This design was run with a modified .lib file in place of the original IHP SG13G2 PDK's. Gate delays, capacitances and power were changed (see the excerpt below), so these are not the results of the original IHP SG13G2. The PDK's .lef, .gds and wire RC files are unchanged.

File: config.mk
export PLATFORM = ihp-sg13g2
export DESIGN_NAME = pwm_deadtime_core
export DESIGN_NICKNAME = d
export VERILOG_FILES = /design/src/rtl/pwm_dt_pkg.sv /design/src/rtl/pwm_dt_channel.sv /design/src/rtl/pwm_deadtime_core.sv
export SDC_FILE = /design/constraint.sdc
export NUM_CORES = 1
export LEC_CHECK = 0
export BUFFER_PORTS_ARGS = -buffer_cell sg13g2_buf_2
export CAP_MARGIN = 25
export CORE_ASPECT_RATIO = 0.7
export CORE_MARGIN = 18
export CORE_UTILIZATION = 45
export DETAILED_ROUTE_END_ITERATION = 10
export LIB_FILES = /design/modified/sg13g2_stdcell_typ_1p20V_25C.lib
export MAX_ROUTING_LAYER = Metal4
export SYNTH_ARGS = -nofsm -noshare
export SYNTH_HDL_FRONTEND = slang
export SYNTH_SLANG_ARGS = --single-unit
export TNS_END_PERCENT = 5
File: constraint.sdc
create_clock -name clk -period 6 [get_ports clk]
set_input_delay 1.2 -clock clk [delete_from_list [all_inputs] [get_ports clk]]
set_output_delay 1.2 -clock clk [all_outputs]
set_load 0.05 [all_outputs]
File: src/rtl/pwm_dt_pkg.sv
// pwm_dt_pkg
// Shared definitions for the dead-time PWM core: the per-channel state
// encoding, the slot register map and the dead-time reset value.
// Optional feature macro used by the core: PWM_DT_FAULT_EN.
package pwm_dt_pkg;

  // Channel state: both dead-time states keep both gates off.
  typedef enum logic [2:0] {
    ST_IDLE  = 3'd0,
    ST_LO    = 3'd1,
    ST_DT_LH = 3'd2,
    ST_HI    = 3'd3,
    ST_DT_HL = 3'd4
  } ch_state_t;

  // Slot register map
  localparam logic [4:0] ADDR_DT        = 5'h00;
  localparam logic [4:0] ADDR_EN        = 5'h01;
  localparam logic [4:0] ADDR_STATUS    = 5'h02;
  localparam logic [4:0] ADDR_FAULT_CLR = 5'h03;

  // Dead-time value after reset (cycles of extra off time)
  localparam int DT_RESET = 16;

endpackage

File: src/rtl/pwm_dt_channel.sv
// pwm_dt_channel
// One complementary output channel: an FSM plus a dead-time down-counter
// that inserts dt+1 both-off cycles between the high and low gate drives.
// Ports:
//   clk, reset   - clock, synchronous active-high reset
//   run          - channel enabled and not halted; 0 forces IDLE
//   dt           - dead-time value loaded on entry to a dead-time state
//   pwm          - raw PWM input for this channel
//   gate_hi      - high-side gate drive (only in HI)
//   gate_lo      - low-side gate drive (only in LO)
module pwm_dt_channel
  import pwm_dt_pkg::*;
#(
  parameter int DT_W = 16
) (
  input  logic            clk,
  input  logic            reset,
  input  logic            run,
  input  logic [DT_W-1:0] dt,
  input  logic            pwm,
  output logic            gate_hi,
  output logic            gate_lo
);

  ch_state_t       state, next_state;
  logic [DT_W-1:0] cnt, next_cnt;

  // State and counter registers; reset abandons any count in progress.
  always_ff @(posedge clk) begin
    if (reset) begin
      state <= ST_IDLE;
      cnt   <= '0;
    end else begin
      state <= next_state;
      cnt   <= next_cnt;
    end
  end

  // Next-state logic. The dead-time value is sampled only on entry to a
  // dead-time state, so a later dt write never disturbs a running count.
  // A pwm reversal during dead time returns straight to the gate that was
  // on before, since the opposite gate has not been driven yet.
  always_comb begin
    next_state = state;
    next_cnt   = cnt;
    if (!run) begin
      next_state = ST_IDLE;
      next_cnt   = '0;
    end else begin
      case (state)
        ST_IDLE: begin
          next_state = pwm ? ST_DT_LH : ST_DT_HL;
          next_cnt   = dt;
        end
        ST_LO: begin
          if (pwm) begin
            next_state = ST_DT_LH;
            next_cnt   = dt;
          end
        end
        ST_HI: begin
          if (!pwm) begin
            next_state = ST_DT_HL;
            next_cnt   = dt;
          end
        end
        ST_DT_LH: begin
          if (!pwm)            next_state = ST_LO;
          else if (cnt == '0)  next_state = ST_HI;
          else                 next_cnt   = cnt - DT_W'(1);
        end
        ST_DT_HL: begin
          if (pwm)             next_state = ST_HI;
          else if (cnt == '0)  next_state = ST_LO;
          else                 next_cnt   = cnt - DT_W'(1);
        end
        default: begin
          next_state = ST_IDLE;
          next_cnt   = '0;
        end
      endcase
    end
  end

  // Gates decode from registered state only, so they can never overlap.
  assign gate_hi = (state == ST_HI);
  assign gate_lo = (state == ST_LO);

endmodule

File: src/rtl/pwm_deadtime_core.sv
// pwm_deadtime_core
// Dead-time insertion for CH complementary PWM channels with a small slot
// register interface (dead time, channel enables, fault status/clear).
// Optional feature macro: PWM_DT_FAULT_EN adds a synchronous fault input
// and a fault latch that holds every channel in IDLE until cleared.
// Ports:
//   clk, reset     - clock, synchronous active-high reset
//   cs, read, write, reg_addr, wr_data, rd_data - slot register access
//   pwm_in         - raw PWM, one bit per channel
//   fault          - (PWM_DT_FAULT_EN only) active-high fault request
//   gate_hi/gate_lo- high-side / low-side gate drives per channel
module pwm_deadtime_core
  import pwm_dt_pkg::*;
#(
  parameter int CH   = 6,
  parameter int DT_W = 16
) (
  input  logic          clk,
  input  logic          reset,
  input  logic          cs,
  input  logic          read,
  input  logic          write,
  input  logic [4:0]    reg_addr,
  input  logic [31:0]   wr_data,
  output logic [31:0]   rd_data,
  input  logic [CH-1:0] pwm_in,
`ifdef PWM_DT_FAULT_EN
  input  logic          fault,
`endif
  output logic [CH-1:0] gate_hi,
  output logic [CH-1:0] gate_lo
);

  logic [DT_W-1:0] dt_reg;
  logic [CH-1:0]   en_reg;
  logic            fault_latched;
  logic            halt;
  logic            wr_en;

  assign wr_en = cs & write;

  // The read strobe and upper address/data bits carry no information here.
  logic unused_inputs;
  assign unused_inputs = ^{read, reg_addr[4:2], wr_data};

  // Dead-time and enable registers.
  always_ff @(posedge clk) begin
    if (reset) begin
      dt_reg <= DT_W'(DT_RESET);
      en_reg <= '0;
    end else if (wr_en) begin
      case (reg_addr[1:0])
        ADDR_DT[1:0]: dt_reg <= wr_data[DT_W-1:0];
        ADDR_EN[1:0]: en_reg <= wr_data[CH-1:0];
        default: ;
      endcase
    end
  end

`ifdef PWM_DT_FAULT_EN
  // Fault latch: a live fault always wins over a clear request.
  always_ff @(posedge clk) begin
    if (reset)
      fault_latched <= 1'b0;
    else if (fault)
      fault_latched <= 1'b1;
    else if (wr_en && reg_addr[1:0] == ADDR_FAULT_CLR[1:0])
      fault_latched <= 1'b0;
  end

  // Raw fault is included so channels drop on the same edge the latch sets.
  assign halt = fault | fault_latched;
`else
  assign fault_latched = 1'b0;
  assign halt          = 1'b0;
`endif

  // Combinational read mux, zero-extended; the clear address reads 0.
  always_comb begin
    rd_data = '0;
    case (reg_addr[1:0])
      ADDR_DT[1:0]:     rd_data[DT_W-1:0] = dt_reg;
      ADDR_EN[1:0]:     rd_data[CH-1:0]   = en_reg;
      ADDR_STATUS[1:0]: rd_data[0]        = fault_latched;
      default:          rd_data           = '0;
    endcase
  end

  for (genvar i = 0; i < CH; i++) begin : g_ch
    pwm_dt_channel #(
      .DT_W(DT_W)
    ) u_ch (
      .clk     (clk),
      .reset   (reset),
      .run     (en_reg[i] & ~halt),
      .dt      (dt_reg),
      .pwm     (pwm_in[i]),
      .gate_hi (gate_hi[i]),
      .gate_lo (gate_lo[i])
    );
  end

endmodule

File: ihp-sg13g2_excerpts/config.mk
# Excerpt of ihp-sg13g2/config.mk
# The design's config.mk overrides what is set with ?=.
export DONT_USE_CELLS += \
sg13g2_lgcp_1 \
sg13g2_sighold \
sg13g2_slgcp_1 \
sg13g2_dfrbp_2
export CORE_MARGIN ?= 17.5
export PLACE_DENSITY ?= 0.65
export MIN_ROUTING_LAYER    ?= Metal2
export MAX_ROUTING_LAYER    ?= Metal5
File: ihp-sg13g2_excerpts/tech.lef
# Excerpt of ihp-sg13g2/lef/sg13g2_tech.lef
LAYER Metal2
  TYPE ROUTING ;
  DIRECTION VERTICAL ;
  PITCH 0.48 ;
  WIDTH 0.20 ;
END Metal2
LAYER Metal3
  TYPE ROUTING ;
  DIRECTION HORIZONTAL ;
  PITCH 0.42 ;
  WIDTH 0.20 ;
END Metal3
LAYER Metal4
  TYPE ROUTING ;
  DIRECTION VERTICAL ;
  PITCH 0.48 ;
  WIDTH 0.20 ;
END Metal4
LAYER Metal5
  TYPE ROUTING ;
  DIRECTION HORIZONTAL ;
  PITCH 0.42 ;
  WIDTH 0.20 ;
END Metal5
# Excerpt of ihp-sg13g2/lef/sg13g2_stdcell.lef
SITE CoreSite
  CLASS CORE ;
  SIZE 0.48 BY 3.78 ;
END CoreSite
File: ihp-sg13g2_excerpts/setRC.tcl
# Excerpt of ihp-sg13g2/setRC.tcl
# kohm/um and pF/um, for estimates until the routed wires are extracted.
set_layer_rc -layer Metal2 -resistance 2.53519E-03 -capacitance 1.69121E-04
set_layer_rc -layer Metal3 -resistance 1.54329E-03 -capacitance 1.82832E-04
set_layer_rc -layer Metal4 -resistance 6.31424E-04 -capacitance 1.66454E-04
set_layer_rc -layer Metal5 -resistance 6.84051E-04 -capacitance 8.57431E-05
set_wire_rc -signal -resistance 2.07259E-03 -capacitance 1.73072E-04
set_wire_rc -clock -resistance 2.48603E-03 -capacitance 1.44812E-04
File: ihp-sg13g2_excerpts/modified/cells.lib
/* modified .lib: these are not the original PDK's values */
/* An excerpt, not the whole library; the values are the modified ones that the flow read. Cells:
   for some kinds of gate, the type with the most instances after synthesis of the first run. Some
   cells of the worst setup path after layout of the first run are included. Delay tables are given
   for some arcs of that path, cut to the rows and columns near its slews and loads. Further tables
   are examples, with their first few index points only. Everything else is left out. */
/* /design/modified/sg13g2_stdcell_typ_1p20V_25C.lib (modified) */
library (sg13g2_stdcell_typ_1p20V_25C) {
  delay_model : table_lookup;
  capacitive_load_unit (1,pf);
  leakage_power_unit : "1pW";
  time_unit : "1ns";
  voltage_unit : "1V";
  nom_voltage : 1.2;
  power_lut_template (POWER_7x7ds1) {
    variable_1 : input_transition_time;
    variable_2 : total_output_net_capacitance;
  }
  lu_table_template (TIMING_DELAY_7x7ds1) {
    variable_1 : input_net_transition;
    variable_2 : total_output_net_capacitance;
  }
  power_lut_template (passive_POWER_7x1ds1) {
    variable_1 : input_transition_time;
  }
  cell (sg13g2_a21oi_1) {
    area : 9.072;
    cell_leakage_power : 125.925;
    pin (Y) {
      direction : "output";
      function : "!((A1*A2)+B1)";
      timing () {
        related_pin : "A1";
        timing_sense : negative_unate;
        timing_type : combinational;
        cell_rise (TIMING_DELAY_7x7ds1) {
          index_1 ("0.0186, 0.0966");
          index_2 ("0.001, 0.0234");
          values ( \
            "0.0623906, 0.237675", \
            "0.0966216, 0.280845" \
          );
        }
      }
      internal_power () {
        related_pin : "B1";
        rise_power (POWER_7x7ds1) {
          index_1 ("0.0186, 0.0966");
          index_2 ("0.001, 0.0234");
          values ( \
            "0.00169768, 0.0020364", \
            "0.00165268, 0.00184801" \
          );
        }
      }
    }
    pin (A1) {
      direction : "input";
      capacitance : 0.00289336;
      rise_capacitance : 0.00286648;
      fall_capacitance : 0.00292024;
    }
    pin (A2) {
      direction : "input";
      capacitance : 0.00292751;
      rise_capacitance : 0.00297199;
      fall_capacitance : 0.00288303;
    }
    pin (B1) {
      direction : "input";
      capacitance : 0.00276316;
      rise_capacitance : 0.00283085;
      fall_capacitance : 0.00269548;
    }
  }
  cell (sg13g2_and2_1) {
    area : 9.072;
    cell_leakage_power : 174.765;
    pin (X) {
      direction : "output";
      function : "(A*B)";
      timing () {
        related_pin : "B";
        timing_sense : positive_unate;
        timing_type : combinational;
        cell_rise (TIMING_DELAY_7x7ds1) {
          index_1 ("0.174, 0.3294, 0.6408");
          index_2 ("0.001, 0.0234");
          values ( \
            "0.17569, 0.276977", \
            "0.219168, 0.324064", \
            "0.2787, 0.39466" \
          );
        }
      }
    }
    pin (A) {
      direction : "input";
      capacitance : 0.00277139;
      rise_capacitance : 0.00277336;
      fall_capacitance : 0.00276941;
    }
    pin (B) {
      direction : "input";
      capacitance : 0.00276437;
      rise_capacitance : 0.00282256;
      fall_capacitance : 0.00270619;
    }
  }
  cell (sg13g2_buf_1) {
    area : 7.2576;
    cell_leakage_power : 67.2934;
    pin (X) {
      direction : "output";
      function : "A";
      timing () {
        related_pin : "A";
        timing_sense : positive_unate;
        timing_type : combinational;
        cell_rise (TIMING_DELAY_7x7ds1) {
          index_1 ("0.3294, 0.6408, 1.263");
          index_2 ("0.0234, 0.039");
          values ( \
            "0.314191, 0.381588", \
            "0.385962, 0.452781", \
            "0.488517, 0.555215" \
          );
        }
      }
    }
    pin (A) {
      direction : "input";
      capacitance : 0.00199178;
      rise_capacitance : 0.0020176;
      fall_capacitance : 0.00196596;
    }
  }
  cell (sg13g2_buf_2) {
    area : 9.072;
    pin (X) {
      direction : "output";
      function : "A";
      timing () {
        related_pin : "A";
        timing_sense : positive_unate;
        timing_type : combinational;
        cell_rise (TIMING_DELAY_7x7ds1) {
          index_1 ("0.0186, 0.0966");
          index_2 ("0.0468, 0.078");
          values ( \
            "0.195613, 0.263449", \
            "0.255321, 0.323082" \
          );
        }
        cell_fall (TIMING_DELAY_7x7ds1) {
          index_1 ("0.0186, 0.0966");
          index_2 ("0.001, 0.0468");
          values ( \
            "0.0946239, 0.18998", \
            "0.150859, 0.248231" \
          );
        }
      }
    }
    pin (A) {
      direction : "input";
      capacitance : 0.00230495;
      rise_capacitance : 0.00234344;
      fall_capacitance : 0.00226646;
    }
  }
  cell (sg13g2_dfrbpq_1) {
    area : 48.9888;
    cell_leakage_power : 336.941;
    pin (Q) {
      direction : "output";
      function : "IQ";
      timing () {
        related_pin : "CLK";
        timing_sense : non_unate;
        timing_type : rising_edge;
        cell_rise (TIMING_DELAY_7x7ds1) {
          index_1 ("0.0186, 0.0966, 0.174");
          index_2 ("0.001, 0.0234, 0.039");
          values ( \
            "0.181322, 0.257005, 0.307252", \
            "0.224904, 0.301254, 0.351635", \
            "0.25468, 0.33089, 0.381258" \
          );
        }
      }
    }
    pin (CLK) {
      direction : "input";
      capacitance : 0.00335131;
      rise_capacitance : 0.00359291;
      fall_capacitance : 0.00306944;
      internal_power () {
        rise_power (passive_POWER_7x1ds1) {
          index_1 ("0.0186, 0.0966, 0.174");
          values ( \
            "0.0128143, 0.0123662, 0.0123968" \
          );
        }
      }
    }
    pin (D) {
      direction : "input";
      capacitance : 0.00171774;
      rise_capacitance : 0.00170553;
      fall_capacitance : 0.00172996;
    }
    pin (RESET_B) {
      direction : "input";
      capacitance : 0.00615486;
      rise_capacitance : 0.00616687;
      fall_capacitance : 0.00614484;
    }
    ff (IQ,IQN) {
      clear : "RESET_B'";
      clocked_on : "CLK";
      next_state : "D";
    }
  }
  cell (sg13g2_inv_1) {
    area : 5.4432;
    cell_leakage_power : 49.7725;
    pin (Y) {
      direction : "output";
      function : "!(A)";
      timing () {
        related_pin : "A";
        timing_sense : negative_unate;
        timing_type : combinational;
        cell_rise (TIMING_DELAY_7x7ds1) {
          index_1 ("0.0186, 0.0966");
          index_2 ("0.001, 0.0234");
          values ( \
            "0.0318753, 0.13159", \
            "0.0617418, 0.197437" \
          );
        }
      }
    }
    pin (A) {
      direction : "input";
      capacitance : 0.00312552;
      rise_capacitance : 0.00318193;
      fall_capacitance : 0.00306912;
    }
  }
  cell (sg13g2_mux2_1) {
    area : 18.144;
    cell_leakage_power : 155.194;
    pin (X) {
      direction : "output";
      function : "(!S*A0)+(S*A1)";
      timing () {
        related_pin : "A0";
        timing_sense : positive_unate;
        timing_type : combinational;
        cell_rise (TIMING_DELAY_7x7ds1) {
          index_1 ("0.0186, 0.0966");
          index_2 ("0.001, 0.0234, 0.039");
          values ( \
            "0.0847611, 0.160528, 0.208152", \
            "0.122863, 0.198986, 0.246714" \
          );
        }
      }
    }
    pin (A0) {
      direction : "input";
      capacitance : 0.00239127;
      rise_capacitance : 0.00242779;
      fall_capacitance : 0.00235475;
    }
    pin (A1) {
      direction : "input";
      capacitance : 0.00248076;
      rise_capacitance : 0.00251713;
      fall_capacitance : 0.0024444;
    }
    pin (S) {
      direction : "input";
      capacitance : 0.00434327;
      rise_capacitance : 0.00438307;
      fall_capacitance : 0.00430347;
    }
  }
  cell (sg13g2_nand2_1) {
    area : 7.2576;
    cell_leakage_power : 99.1196;
    pin (Y) {
      direction : "output";
      function : "!(A*B)";
      timing () {
        related_pin : "A";
        timing_sense : negative_unate;
        timing_type : combinational;
        cell_rise (TIMING_DELAY_7x7ds1) {
          index_1 ("0.0186, 0.0966, 0.174");
          index_2 ("0.001, 0.0234");
          values ( \
            "0.0224908, 0.0859917", \
            "0.0432685, 0.128218", \
            "0.0536375, 0.161675" \
          );
        }
      }
      internal_power () {
        related_pin : "B";
        rise_power (POWER_7x7ds1) {
          index_1 ("0.0186, 0.0966, 0.174");
          index_2 ("0.001, 0.0234");
          values ( \
            "0.00218669, 0.00235208", \
            "0.00201568, 0.00219948", \
            "0.0021461, 0.00213035" \
          );
        }
      }
    }
    pin (A) {
      direction : "input";
      capacitance : 0.0032611;
      rise_capacitance : 0.00330823;
      fall_capacitance : 0.00321397;
    }
    pin (B) {
      direction : "input";
      capacitance : 0.00336528;
      rise_capacitance : 0.00349851;
      fall_capacitance : 0.00323203;
    }
  }
  cell (sg13g2_nor2_1) {
    area : 7.2576;
    cell_leakage_power : 53.9003;
    pin (Y) {
      direction : "output";
      function : "!(A+B)";
      timing () {
        related_pin : "B";
        timing_sense : negative_unate;
        timing_type : combinational;
        cell_rise (TIMING_DELAY_7x7ds1) {
          index_1 ("0.0186, 0.0966, 0.174");
          index_2 ("0.0234, 0.039");
          values ( \
            "0.221607, 0.34053", \
            "0.268208, 0.387263", \
            "0.312113, 0.432866" \
          );
        }
      }
    }
    pin (A) {
      direction : "input";
      capacitance : 0.00316231;
      rise_capacitance : 0.00313267;
      fall_capacitance : 0.00319195;
    }
    pin (B) {
      direction : "input";
      capacitance : 0.00303582;
      rise_capacitance : 0.00311248;
      fall_capacitance : 0.00295915;
    }
  }
  cell (sg13g2_o21ai_1) {
    area : 9.072;
    cell_leakage_power : 112.71;
    pin (Y) {
      direction : "output";
      function : "!((A1+A2)*B1)";
      timing () {
        related_pin : "A1";
        timing_sense : negative_unate;
        timing_type : combinational;
        cell_rise (TIMING_DELAY_7x7ds1) {
          index_1 ("0.0186, 0.0966");
          index_2 ("0.001, 0.0234");
          values ( \
            "0.0728572, 0.243753", \
            "0.10393, 0.279075" \
          );
        }
      }
    }
    pin (A1) {
      direction : "input";
      capacitance : 0.00279839;
      rise_capacitance : 0.00287527;
      fall_capacitance : 0.0027215;
    }
    pin (A2) {
      direction : "input";
      capacitance : 0.0027727;
      rise_capacitance : 0.00292786;
      fall_capacitance : 0.00261754;
    }
    pin (B1) {
      direction : "input";
      capacitance : 0.00266399;
      rise_capacitance : 0.00273868;
      fall_capacitance : 0.0025893;
    }
  }
  cell (sg13g2_or2_1) {
    area : 9.072;
    cell_leakage_power : 71.2349;
    pin (X) {
      direction : "output";
      function : "(A+B)";
      timing () {
        related_pin : "A";
        timing_sense : positive_unate;
        timing_type : combinational;
        cell_rise (TIMING_DELAY_7x7ds1) {
          index_1 ("0.0186, 0.0966");
          index_2 ("0.001, 0.0234, 0.039");
          values ( \
            "0.0698947, 0.151703, 0.20556", \
            "0.115978, 0.198435, 0.252357" \
          );
        }
      }
    }
    pin (A) {
      direction : "input";
      capacitance : 0.00291312;
      rise_capacitance : 0.00290197;
      fall_capacitance : 0.00292426;
    }
    pin (B) {
      direction : "input";
      capacitance : 0.0027106;
      rise_capacitance : 0.00277177;
      fall_capacitance : 0.00264942;
    }
  }
  cell (sg13g2_tiehi) {
    area : 7.2576;
    cell_leakage_power : 74.3246;
    pin (L_HI) {
      direction : "output";
      function : "1";
    }
  }
  cell (sg13g2_xor2_1) {
    area : 14.5152;
    cell_leakage_power : 149.702;
    pin (X) {
      direction : "output";
      function : "(A^B)";
      timing () {
        related_pin : "A";
        timing_sense : non_unate;
        timing_type : combinational;
        cell_rise (TIMING_DELAY_7x7ds1) {
          index_1 ("0.0186, 0.0966, 0.174");
          index_2 ("0.001, 0.0234, 0.039");
          values ( \
            "0.0634243, 0.20592, 0.303516", \
            "0.0943268, 0.241668, 0.339581", \
            "0.113238, 0.27176, 0.370493" \
          );
        }
      }
    }
    pin (A) {
      direction : "input";
      capacitance : 0.00695178;
      rise_capacitance : 0.00703452;
      fall_capacitance : 0.00686902;
    }
    pin (B) {
      direction : "input";
      capacitance : 0.00621409;
      rise_capacitance : 0.00631229;
      fall_capacitance : 0.00611588;
    }
  }
}
# results with the modified .lib
-- Word-level counts from Yosys, hierarchy flattened
Cells that the tools add are included.
- input port bits: 48
- register bits: 136
- output and inout port bits: 44
- logic and storage cells: 208
- $add $sub $neg: 6
- equality and inequality tests: 61
- mux-type cells: 87
- bitwise operators: 7
- reductions and logical operators: 33
- operators with widths (kind ; count):
    $mux W16 ; 30
    $pmux W16 S5 ; 6
    $mux W3 ; 42
    $logic_not A16 Y1 ; 6
    $sub A16 B1 Y16 const B ; 6
    $pmux W3 S5 ; 6
    $ne A2 B2 Y1 const B ; 24
    $reduce_and A4 Y1 ; 12
    $eq A3 B2 Y1 const B ; 12
    $ne A3 B2 Y1 const B ; 12
    $eq A3 B1 Y1 const B ; 6
    $eq A3 B3 Y1 const B ; 6
    $logic_not A3 Y1 ; 6
    $reduce_or A2 Y1 ; 6
    $mux W10 ; 1
    $pmux W5 S2 ; 1
    $not A1 Y1 ; 6
    $reduce_and A2 Y1 ; 2
    $eq A2 B1 Y1 const B ; 1
    $logic_not A2 Y1 ; 1
    $pmux W1 S2 ; 1
    $and A1 B1 Y1 ; 1

-- Depth between registers and ports, before layout
Gate-level depths: netlist of the first run.
- depth in word-level cells: 4
- depth in mapped cells: 11
- gate-level depth less buffers: 6

-- Cells and area by module
From an unflattened synthesis of the first run, not the netlist that was laid out.
- cell total of the unflattened synthesis: 1160
- area total of the unflattened synthesis: 16894.1 um^2
- by module, submodules not included (module ; sequential area each (um^2) ; area each (um^2) ; instances ; cells an instance):
    pwm_dt_channel at g_ch[0].u_ch ... ; 930.8 ; 2472.8 ; 4 ; 175
    pwm_deadtime_core ; 1077.8 ; 2358.7 ; 1 ; 143
    pwm_dt_channel at g_ch[3].u_ch ; 930.8 ; 2338.4 ; 1 ; 156
    pwm_dt_channel at g_ch[5].u_ch ; 930.8 ; 2305.8 ; 1 ; 161

-- Least setup slack after synthesis of the first run
No wires, ideal clock.
- kind: input port to output port
- start point: input reg_addr[0]
- end point: output rd_data[1]
- arrival time: 2167 ps
- stages: 4
- path buffers: 1
- required time: 4800 ps
- setup slack: 2633 ps
- cell sequence: buf_1 inv_1 nand2_1 a21oi_1
- longest elaborated chain between the ends: 2
- elaborated cells between the ends (all ways): 3
- classes of those cells: eq/ne: 1; mux: 1; reduce/logical: 1
- RTL lines (element ; RTL line ; RTL):
    start, declared ; pwm_deadtime_core.sv:23 ; input logic [4:0] reg_addr,
    $eq A2 B1 Y1 or $logic_not A2 Y1 (tied branches) ; pwm_deadtime_core.sv:81 ; case (reg_addr[1:0])
    $pmux W5 S2 * ; pwm_deadtime_core.sv:81 ;
    end, declared ; pwm_deadtime_core.sv:25 ; output logic [31:0] rd_data,
Every way passes the cells marked *; elsewhere a longest branch is shown, timed or not.

-- Worst setup path after layout of the first run
- start point: input reg_addr[0]
- end point: output rd_data[8]
- longest elaborated chain between the ends: 2
- RTL lines (element ; RTL line):
    $logic_not A2 Y1 ; pwm_deadtime_core.sv:81
    $mux W10 ; pwm_deadtime_core.sv:81
Every way passes these cells.

-- The excerpt's cells in the synthesized netlist of the first run
- instances and area (library cell ; count ; area (um^2)):
    dfrbpq_1 ; 136 ; 6662.5
    a21oi_1 ; 129 ; 1170.3
    nand2_1 ; 118 ; 856.4
    nor2_1 ; 99 ; 718.5
    buf_1 ; 97 ; 704.0
    o21ai_1 ; 91 ; 825.6
    and2_1 ; 42 ; 381.0
    inv_1 ; 42 ; 228.6
    or2_1 ; 29 ; 263.1
    xor2_1 ; 24 ; 348.4
    buf_2 ; 18 ; 163.3
    mux2_1 ; 10 ; 181.4
    tiehi ; 1 ; 7.3
    other types (24) ; 351 ; 4221.8
    all cells ; 1187 ; 16732.1

-- Worst setup path after layout of the first run, arc by arc
Extracted parasitics: loads include the wires, and delays are computed at the effective capacitance, not at the whole load.
- kind: input port to output port
- arrival at the input port: 1.2000 ns
- arc by arc (library cell ; timing arc ; transitions ; input wire delay (ns) ; slew at the input (ns) ; load (pF) ; cell delay (ns) ; output arrival (ns)):
    buf_2 ; A -> X ; fall -> fall ; 0.0004 ; 0.0009 ; 0.0236 ; 0.1285 ; 1.3289
    nor2_1 ; B -> Y ; fall -> rise ; 0.0002 ; 0.0733 ; 0.0290 ; 0.2964 ; 1.6255
    buf_1 ; A -> X ; rise -> rise ; 0.0010 ; 0.3298 ; 0.0287 ; 0.3372 ; 1.9636
    and2_1 ; B -> X ; rise -> rise ; 0.0004 ; 0.1931 ; 0.0061 ; 0.2040 ; 2.1681
    buf_2 ; A -> X ; rise -> rise ; 0.0001 ; 0.0673 ; 0.0531 ; 0.2460 ; 2.4141
- arrival time: 2.4150 ns
- required time: 4.8000 ns
- setup slack: 2.3850 ns

# results with the modified .lib
==> key figures, run 1 <==
Run status
  • Status: complete, but fails checks
  • Failing checks: max-fanout violations

Final layout
  • Layout net count: 1417
  • Most frequent cells in the layout: dfrbpq_1 (136), tiehi (136), a21oi_1 (129)
  • Fillers: 2153
  • Fin area: 0.0189 mm2
  • Final Core Density: 51.8%
  • Max reg flops: 96
  • P&R area growth vs syn: 13.1%
  • Ant diodes: 0
  • Share of cells above drive strength 1: 9.45%

Clock tree
  • Clk slew on worst S/H paths: 0.04 ns
  • CTS sink cnt: 136
  • Hold-fix buffers, CTS: 0
  • CTS tree: done
  • Clk Latency, worst-skew pair: 0.60 ns
  • Max H-tree Level: 5
  • Root Buffer: buf_8
  • Postcts setup bufs: 0
  • CTS buffer count: 49
  • CTS resizes: 0
  • Max clock buf depth: 3

Floorplanning
  • Chip width: 266 um
  • Die Y-Extent: 197 um
  • Die ar.: 0.0526 mm2
  • Tapcell count: 0
  • # IOs: 92
  • Initial Util: 45.8%
  • Core area: 0.0365 mm2
  • FP Rows: 42

Drt
  • Pre-Repair DR Iteration Count: 5
  • Wirelength, routed: 34700 um
  • Routed Antenna Nets: 0
  • Vias per Instance: 6.12
  • DRT iter0 DRCs: 457
  • # DRC: 0
  • Metal3 wire len: 16500 um
  • Metal2 wire length: 17000 um
  • Via count: 8417
  • DR WL/cell: 25.2 um
  • WL Metal4: 1150 um

STA
  • Endpoints failing hold: 0
  • Worst rel slew slack: 76.5%
  • Worst Tran Pin Value: 0.590 ns
  • Max-fanout violation count: 1
  • Setup TNS: 0 ns
  • Fmax: 277 MHz
  • Min Tclk post-route: 3.62 ns
  • Finish-stage setup viols: 0
  • Setup Skew: 0.0138 ns
  • RSZ-0062 raised after global routing: false
  • Final period utilization: 60.3%
  • Max Transition Viols Final: 0

Logic synthesis
  • Top-area cell type share of the netlist area: 39.8%
  • Flops & latches, synth: 136
  • Cell taking the most area after synthesis: dfrbpq_1
  • Main area contributors after synthesis: dfrbpq_1 (40%), a21oi_1 (7.0%), nand2_1 (5.1%)
  • Mapped Cells: 1187
  • Post-synth cell types: 37
  • Syn Area/Cell: 14.1 um2
  • Mapped Area: 0.0167 mm2
  • Yosys warning count: 1
  • Sequential fraction of the synthesis area: 39.8%

Worst setup path
  • R2R setup slack: 3.31 ns
  • WP data required: 4.80 ns
  • CP Class: in2out
  • CP startpoint kind: input port
  • Maximum fanout along the worst path: 8
  • WP data arrival: 2.42 ns
  • Crit. End Element: primary output

Pwr
  • Leak Pwr: 1.40 uW
  • Peak supply drop: 2.00 mV
  • Power density over the cells: 133 mW/mm2

GRT
  • Antenna violations before repair: 0
  • GRT Residual Overflow: 0
  • Vias in the first global route: 8508
  • Total GRT Usage: 12.1%
  • First-pass GRT wire length: 54700 um
  • Largest net degree at the start of global routing: 17

Placement
  • I/O Buffers: 55
  • Placed wire-length estimate: 25500 um
  • Routability cong.: 0.589
  • Placed cell area: 0.0173 mm2

Job
  • Maxcap violations: 0

Min path
  • Worst min-delay path category: reg2reg
## final timing paths
kind	end	cells after the start	from
hold / removal	g_ch[5].u_ch.cnt[8]	2	g_ch[5].u_ch.cnt[8]
setup reg to reg	g_ch[4].u_ch.cnt[0]	8	g_ch[4].u_ch.cnt[10]
hold reg to reg	g_ch[5].u_ch.cnt[8]	2	g_ch[5].u_ch.cnt[8]
setup / recovery	rd_data[8]	5	reg_addr[0]
## where the power goes
group          switching, uW  total (uW)  internal [uW]
Combinational           60.5        85.1           24.5
Clock                    355         997            641
Sequential              7.78        1430           1420
Total                    423        2510           2090
## per-layer routing
metal,share of wire [%],vias up,GRT usage [%]
Metal5,0,-,-
Metal4,3.3,0,0.382
Metal2,49,3868,20.1
Metal1,-,4368,-
Metal3,48,181,15.0
## area by class of cell
cell class | instances | area [um2] | share of cell area (%)
clock buffers | 57 | 1620 | 8.56
inverters | 42 | 229 | 1.21
multi-input cells | 858 | 8260 | 43.7
flip-flops and latches | 136 | 6660 | 35.2
tie cells | 152 | 1100 | 5.83
repair buffers | 130 | 1040 | 5.51
## through the flow
stage / hold slack [ns] / total power [uW] / cells / setup WS (ns)
floorplan: 0.308 / 1520 / 1337 / 2.63
global placement: 0.323 / 1530 / 1318 / 2.42
CTS: 0.338 / 2520 / 1375 / 2.38
global route: 0.371 / 2580 / 1375 / 2.30
detailed placement: 0.324 / 1530 / 1318 / 2.38
finish: 0.339 / 2510 / 1375 / 2.38
## cells in the mapped netlist, drive strengths merged
| master | number |
|---|---|
| xnor2 | 12 |
| or3 | 4 |
| and4 | 7 |
| nor4 | 16 |
| buf | 149 |
| nand3 | 21 |
| nor2b | 15 |
| a221oi | 23 |
| or2 | 29 |
| a22oi | 56 |
| inv | 42 |
| a21oi | 134 |
| o21ai | 91 |
| nand2 | 118 |
| nor3 | 77 |
| dfrbpq | 136 |
| a21o | 11 |
| mux2 | 10 |
| nand3b | 7 |
| or4 | 6 |
| tiehi | 1 |
| and2 | 42 |
| xor2 | 24 |
| and3 | 8 |
| tielo | 1 |
| nand2b | 40 |
| nor2 | 100 |
| nand4 | 7 |
## critical path, stage by stage
cell    delay [ns]
buf_2         0.13
nor2_1        0.30
buf_1         0.34
and2_1        0.20
buf_2         0.25
## kinds of logic after synthesis
family	Yosys count	synth area share, %
flops	136	39.8
simple gates	497	26.3
other cells	2	0.0868
compound gates	315	18.8
xor+xnor	36	3.12
buf+inv	191	10.7
mux	10	1.08
(Power assumes the default switching activity.)
==> run 2: changes to the inputs <==
--- a/config.mk
+++ b/config.mk
@@ -13,6 +13,7 @@
 export DETAILED_ROUTE_END_ITERATION = 10
 export LIB_FILES = /design/modified/sg13g2_stdcell_typ_1p20V_25C.lib
 export MAX_ROUTING_LAYER = Metal4
+export PLACE_DENSITY = 0.66
 export SYNTH_ARGS = -nofsm -noshare
 export SYNTH_HDL_FRONTEND = slang
 export SYNTH_SLANG_ARGS = --single-unit
==> constraint.sdc (replaced) <==
create_clock -name clk -period 3.3 [get_ports clk]
set_input_delay 0.66 -clock clk [delete_from_list [all_inputs] [get_ports clk]]
set_output_delay 0.66 -clock clk [all_outputs]
set_load 0.05 [all_outputs]
# results with the modified .lib
==> key figures, run 2 (synthesis results as in run 1) <==
Pwr
  • Leak Pwr: 1.40 uW (+0.23%)
  • Peak supply drop: 10.5 mV (+420%)
  • Power density over the cells: 240 mW/mm2 (+81%)

STA
  • Fmax: 368 MHz
  • Min Tclk post-route: 2.72 ns
  • Final period utilization: 82.4%
  • Setup Skew: 0.00911 ns (-0.00470 ns)
  • Endpoints failing hold: 0 (unchanged)
  • RSZ-0062 raised after global routing: false
  • Max Transition Viols Final: 0 (unchanged)
  • Finish-stage setup viols: 0 (unchanged)
  • Max-fanout violation count: 1 (unchanged)
  • Setup TNS: 0 ns (unchanged)
  • Worst Tran Pin Value: 0.770 ns (+0.179 ns)
  • Worst rel slew slack: 69.3% (-7.1 points)

Floorplanning
  • FP Rows: 42 (unchanged)
  • Core area: 0.0365 mm2 (unchanged)
  • Die ar.: 0.0526 mm2 (unchanged)
  • Chip width: 266 um (unchanged)
  • Initial Util: 45.8% (unchanged)
  • Tapcell count: 0 (unchanged)
  • # IOs: 92 (unchanged)
  • Die Y-Extent: 197 um (unchanged)

Final layout
  • P&R area growth vs syn: 13.2% (about the same)
  • Sequential Area: 0.00666 mm2 (unchanged)
  • Max reg flops: 96 (unchanged)
  • Multi-input gate area: 0.00826 mm2 (unchanged)
  • Post-Layout Cell Count: 1377 (+0.15%)
  • Most frequent cells in the layout: dfrbpq_1 (136), tiehi (136), a21oi_1 (129)
  • Ant diodes: 0 (unchanged)
  • Share of cells above drive strength 1: 9.51% (+0.059 points)
  • Layout net count: 1419 (+0.14%)
  • Fin area: 0.0189 mm2 (about the same)
  • Fillers: 2128 (-1.2%)

Worst setup path
  • Maximum fanout along the worst path: 8 (unchanged)
  • CP Class: reg2reg
  • WP data required: 3.72 ns (-1.08 ns)
  • CP startpoint kind: register
  • Crit. End Element: register
  • WP data arrival: 3.14 ns (+0.72 ns)

Clock tree
  • Hold-fix buffers, CTS: 0 (unchanged)
  • Clk slew on worst S/H paths: 0.05 ns (about the same)
  • Postcts setup bufs: 0 (unchanged)
  • Clk Latency, worst-skew pair: 0.59 ns (about the same)
  • CTS tree: done
  • Root Buffer: buf_8
  • CTS resizes: 0 (unchanged)
  • CTS sink cnt: 136 (unchanged)
  • CTS buffer count: 49 (unchanged)
  • Max clock buf depth: 3 (unchanged)
  • Max H-tree Level: 5 (unchanged)

Drt
  • Via count: 8496 (+0.94%)
  • Routed Antenna Nets: 0 (unchanged)
  • DR WL/cell: 25.2 um (-0.20%)
  • # DRC: 0 (unchanged)
  • Pre-Repair DR Iteration Count: 5 (unchanged)
  • DRT iter0 DRCs: 422 (-7.7%)
  • Wirelength, routed: 34600 um (about the same)
  • Vias per Instance: 6.17 (+0.79%)

Placement
  • Placed cell area: 0.0173 mm2 (about the same)
  • I/O Buffers: 55 (unchanged)
  • Inst Count DP: 1320 (+0.15%)
  • Routability cong.: 0.600 (+1.8%)
  • Placed wire-length estimate: 25400 um (-0.58%)

GRT
  • Antenna violations before repair: 0 (unchanged)
  • First-pass GRT wire length: 54200 um (-0.90%)
  • Vias in the first global route: 8464 (-0.52%)
  • Largest net degree at the start of global routing: 17 (unchanged)
  • Total GRT Usage: 12.0% (-0.13 points)
  • GRT Residual Overflow: 0 (unchanged)

Job
  • Maxcap violations: 0 (unchanged)

Run status
  • Failing checks: max-fanout violations
  • Status: complete, but fails checks

Min path
  • Worst min-delay path category: in2reg
[run 2: cell count changes in the layout (fill, tap and decap cells not counted), sizes merged]
cell / previous run / this run
buf: 187 / 189
[run 2: where the power goes]
group	switching [uW]	total [uW]	internal, uW
sequential	14.0	2600	2590
clock	627	1790	1160
combinational	111	156	44.6
total	752	4550	3800
[run 2: worst max-delay path: stages, from the launching register on]
cell and delay [ns]:
dfrbpq_1 0.29, nor4_2 0.39, nand3_1 0.35, nor4_2 0.46, a21oi_2 0.36, buf_1 0.34
and4_1 0.22, nor3_1 0.14
[run 2: area by class of cell]
class                           instances  area share, %
Inverter                               42           1.21
Multi-Input combinational cell        858           43.6
Tie cell                              152           5.83
Timing Repair Buffer                  132           5.60
Clock buffer                           57           8.56
Sequential cell                       136           35.2
[run 2: path summary, 6_finish.rpt]
check / from / slack, ns / cells past startpoint / end
setup reg to reg: g_ch[5].u_ch.cnt[0] / 0.58 / 7 / g_ch[5].u_ch.cnt[6]
hold / removal: pwm_in[2] / 0.30 / 2 / g_ch[2].u_ch.state[2]
setup / recovery: g_ch[5].u_ch.cnt[0] / 0.58 / 7 / g_ch[5].u_ch.cnt[6]
hold reg to reg: g_ch[5].u_ch.cnt[13] / 0.35 / 2 / g_ch[5].u_ch.cnt[13]
[run 2: layer usage]
layer,GRT usage (%),wire length [um],vias up
Metal2,20.3,17100,3885
Metal5,-,0,-
Metal1,-,-,4389
Metal4,0.0415,1200,0
Metal3,14.8,16400,222
[run 2: per-stage QoR]
step                      util, %  hold WS, ns  setup slack, ns  total power, uW
after floorplan                 -        0.308             1.01             2760
after detailed placement     47.4        0.335            0.670             2790
final                        51.9        0.303            0.581             4550
after global placement       47.4        0.329            0.744             2790
after CTS                    51.9        0.271            0.639             4560
after global routing         51.9        0.264            0.422             4670
==> run 3: changes to the inputs <==
==> constraint.sdc (replaced) <==
create_clock -name clk -period 2.18 [get_ports clk]
set_input_delay 0.436 -clock clk [delete_from_list [all_inputs] [get_ports clk]]
set_output_delay 0.436 -clock clk [all_outputs]
set_load 0.05 [all_outputs]
# results with the modified .lib
==> key figures, run 3 (synthesis results as in run 1) <==
Run status
  • Status: complete, but fails checks
  • Failing checks: max-fanout violations

Clock tree
  • Clk slew on worst S/H paths: 0.05 ns (about the same)
  • Max H-tree Level: 5 (unchanged)
  • Root Buffer: buf_8
  • CTS tree: done
  • Clk Latency, worst-skew pair: 0.60 ns (about the same)
  • CTS sink cnt: 136 (unchanged)
  • Hold-fix buffers, CTS: 0 (unchanged)
  • CTS buffer count: 49 (unchanged)
  • Max clock buf depth: 3 (unchanged)

STA
  • Worst Tran Pin Value: 0.509 ns (-0.261 ns)
  • Endpoints failing hold: 0 (unchanged)
  • Setup Skew: 0.0121 ns (+0.00298 ns)
  • RSZ-0062 raised after global routing: true
  • Max Transition Viols Final: 0 (unchanged)
  • Min Tclk post-route: 2.07 ns
  • Worst rel slew slack: 79.7% (+10 points)
  • Finish-stage setup viols: 0 (unchanged)
  • Final period utilization: 95.0%
  • Max-fanout violation count: 1 (unchanged)
  • Fmax: 483 MHz

Worst setup path
  • CP Class: reg2out
  • Maximum fanout along the worst path: 8 (unchanged)
  • WP data arrival: 1.63 ns (-1.51 ns)
  • WP data required: 1.74 ns (-1.98 ns)
  • CP startpoint kind: register
  • Crit. End Element: primary output

Pwr
  • Total power: 6910 uW (+52%)
  • Pint: 5750 uW (+52%)
  • Switching portion of total power: 16.7% (+0.16 points)
  • Leak Pwr: 1.36 uW (-2.8%)
  • Peak supply drop: 6.14 mV (-41%)
  • Sw power: 1150 uW (+53%)
  • Sequential Power Share: 56.9% (-0.3 points)
  • Combinational share of power: 3.6% (+0.2 points)
  • Share of power burned in the clock network: 39.4% (about the same)
  • Power density over the cells: 356 mW/mm2 (+48%)

Floorplanning
  • # IOs: 92 (unchanged)
  • Chip width: 266 um (unchanged)
  • FP Rows: 42 (unchanged)
  • Die Y-Extent: 197 um (unchanged)
  • Tapcell count: 0 (unchanged)
  • Die ar.: 0.0526 mm2 (unchanged)
  • Initial Util: 45.8% (unchanged)
  • Core area: 0.0365 mm2 (unchanged)

Drt
  • WL Metal4: 1450 um (+21%)
  • Via count: 8599 (+1.2%)
  • Wirelength, routed: 35700 um (+3.0%)
  • DRT iter0 DRCs: 474 (+12%)
  • DR WL/cell: 25.3 um (+0.37%)
  • # DRC: 0 (unchanged)
  • Vias per Instance: 6.09 (-1.4%)
  • Metal3 wire len: 16800 um (+2.8%)
  • Metal2 wire length: 17400 um (+1.9%)
  • Routed Antenna Nets: 0 (unchanged)
  • Pre-Repair DR Iteration Count: 5 (unchanged)

Placement
  • I/O Buffers: 55 (unchanged)
  • Routability cong.: 0.589 (-1.8%)
  • Placed wire-length estimate: 26800 um (+5.5%)
  • Inst Count DP: 1356 (+2.7%)
  • Placed cell area: 0.0177 mm2 (+2.5%)

Final layout
  • Post-Layout Cell Count: 1413 (+2.6%)
  • Fillers: 2116 (-0.56%)
  • Fin area: 0.0194 mm2 (+2.6%)
  • Ant diodes: 0 (unchanged)
  • P&R area growth vs syn: 16.1%
  • Layout net count: 1455 (+2.5%)
  • Max reg flops: 96 (unchanged)
  • Most common cell after layout, fill and taps aside: tiehi
  • Most frequent cells in the layout: tiehi (136), dfrbpq_1 (135), a21oi_1 (128)
  • Share of cells above drive strength 1: 11.6% (+2.1 points)

GRT
  • Antenna violations before repair: 0 (unchanged)
  • Largest net degree at the start of global routing: 17 (unchanged)
  • Total GRT Usage: 12.2% (+0.25 points)
  • GRT Residual Overflow: 0 (unchanged)
  • Vias in the first global route: 8396 (-0.80%)
  • First-pass GRT wire length: 55000 um (+1.6%)

Min path
  • Worst min-delay path category: in2reg

Job
  • Maxcap violations: 0 (unchanged)
[run 3: area by class of cell]
cell class,count,area [um2],area share [%]
Clock buffer,57,1620,8.34
Inverter,42,232,1.20
Multi-Input combinational cell,858,8290,42.7
Sequential cell,136,6660,34.3
Tie cell,152,1100,5.68
Timing Repair Buffer,168,1520,7.80
[run 3: what timing repair did]
action / 4_1_cts / 5_1_grt
gates resized for setup: 0 / 15
setup buffers: 0 / 0
setup endpoints to repair: 0 / 24
[run 3: metal layers]
| layer | global-route usage [%] | part of all wire, % | up-vias |
|---|---|---|---|
| Metal1 | - | - | 4451 |
| Metal5 | - | 0 | - |
| Metal2 | 20.7 | 49 | 3880 |
| Metal3 | 15.0 | 47 | 268 |
| Metal4 | 0.216 | 4.1 | 0 |
[run 3: path summary, 6_finish.rpt]
check	start	to	slack [ns]	depth (start not counted)
min	wr_data[14]	dt_reg[14]	0.08	3
max reg2reg	g_ch[1].u_ch.cnt[0]	g_ch[1].u_ch.cnt[6]	0.19	7
min reg2reg	g_ch[5].u_ch.cnt[13]	g_ch[5].u_ch.cnt[13]	0.35	2
max	g_ch[0].u_ch.state[1]	gate_lo[0]	0.11	3
[run 3: through the flow]
stage / setup slack, ns / hold slack [ns] / TNS (ns) / utilization, %
floorplan: 0.0627 / 0.308 / 0 / -
global route: -0.00641 / 0.0334 / -0.00641 / 53.2
detailed placement: 0.0958 / 0.338 / 0 / 48.6
global placement: 0.121 / 0.336 / 0 / 48.6
CTS: 0.0547 / 0.0457 / 0 / 53.1
finish: 0.110 / 0.0781 / 0 / 53.2
[run 3: power groups by stage]
stage	combinational (uW)	sequential, uW	clock, uW
finish	252	3930	2720
global route	278	3930	2880
CTS	246	3930	2750
detailed placement	245	3990	0
global placement	242	3980	0
floorplan	201	3970	0
[run 3: critical path: stages, from the launching register on]
cell	delay [ns]
dfrbpq_1	0.28
buf_1	0.26
nor3_1	0.19
buf_2	0.30
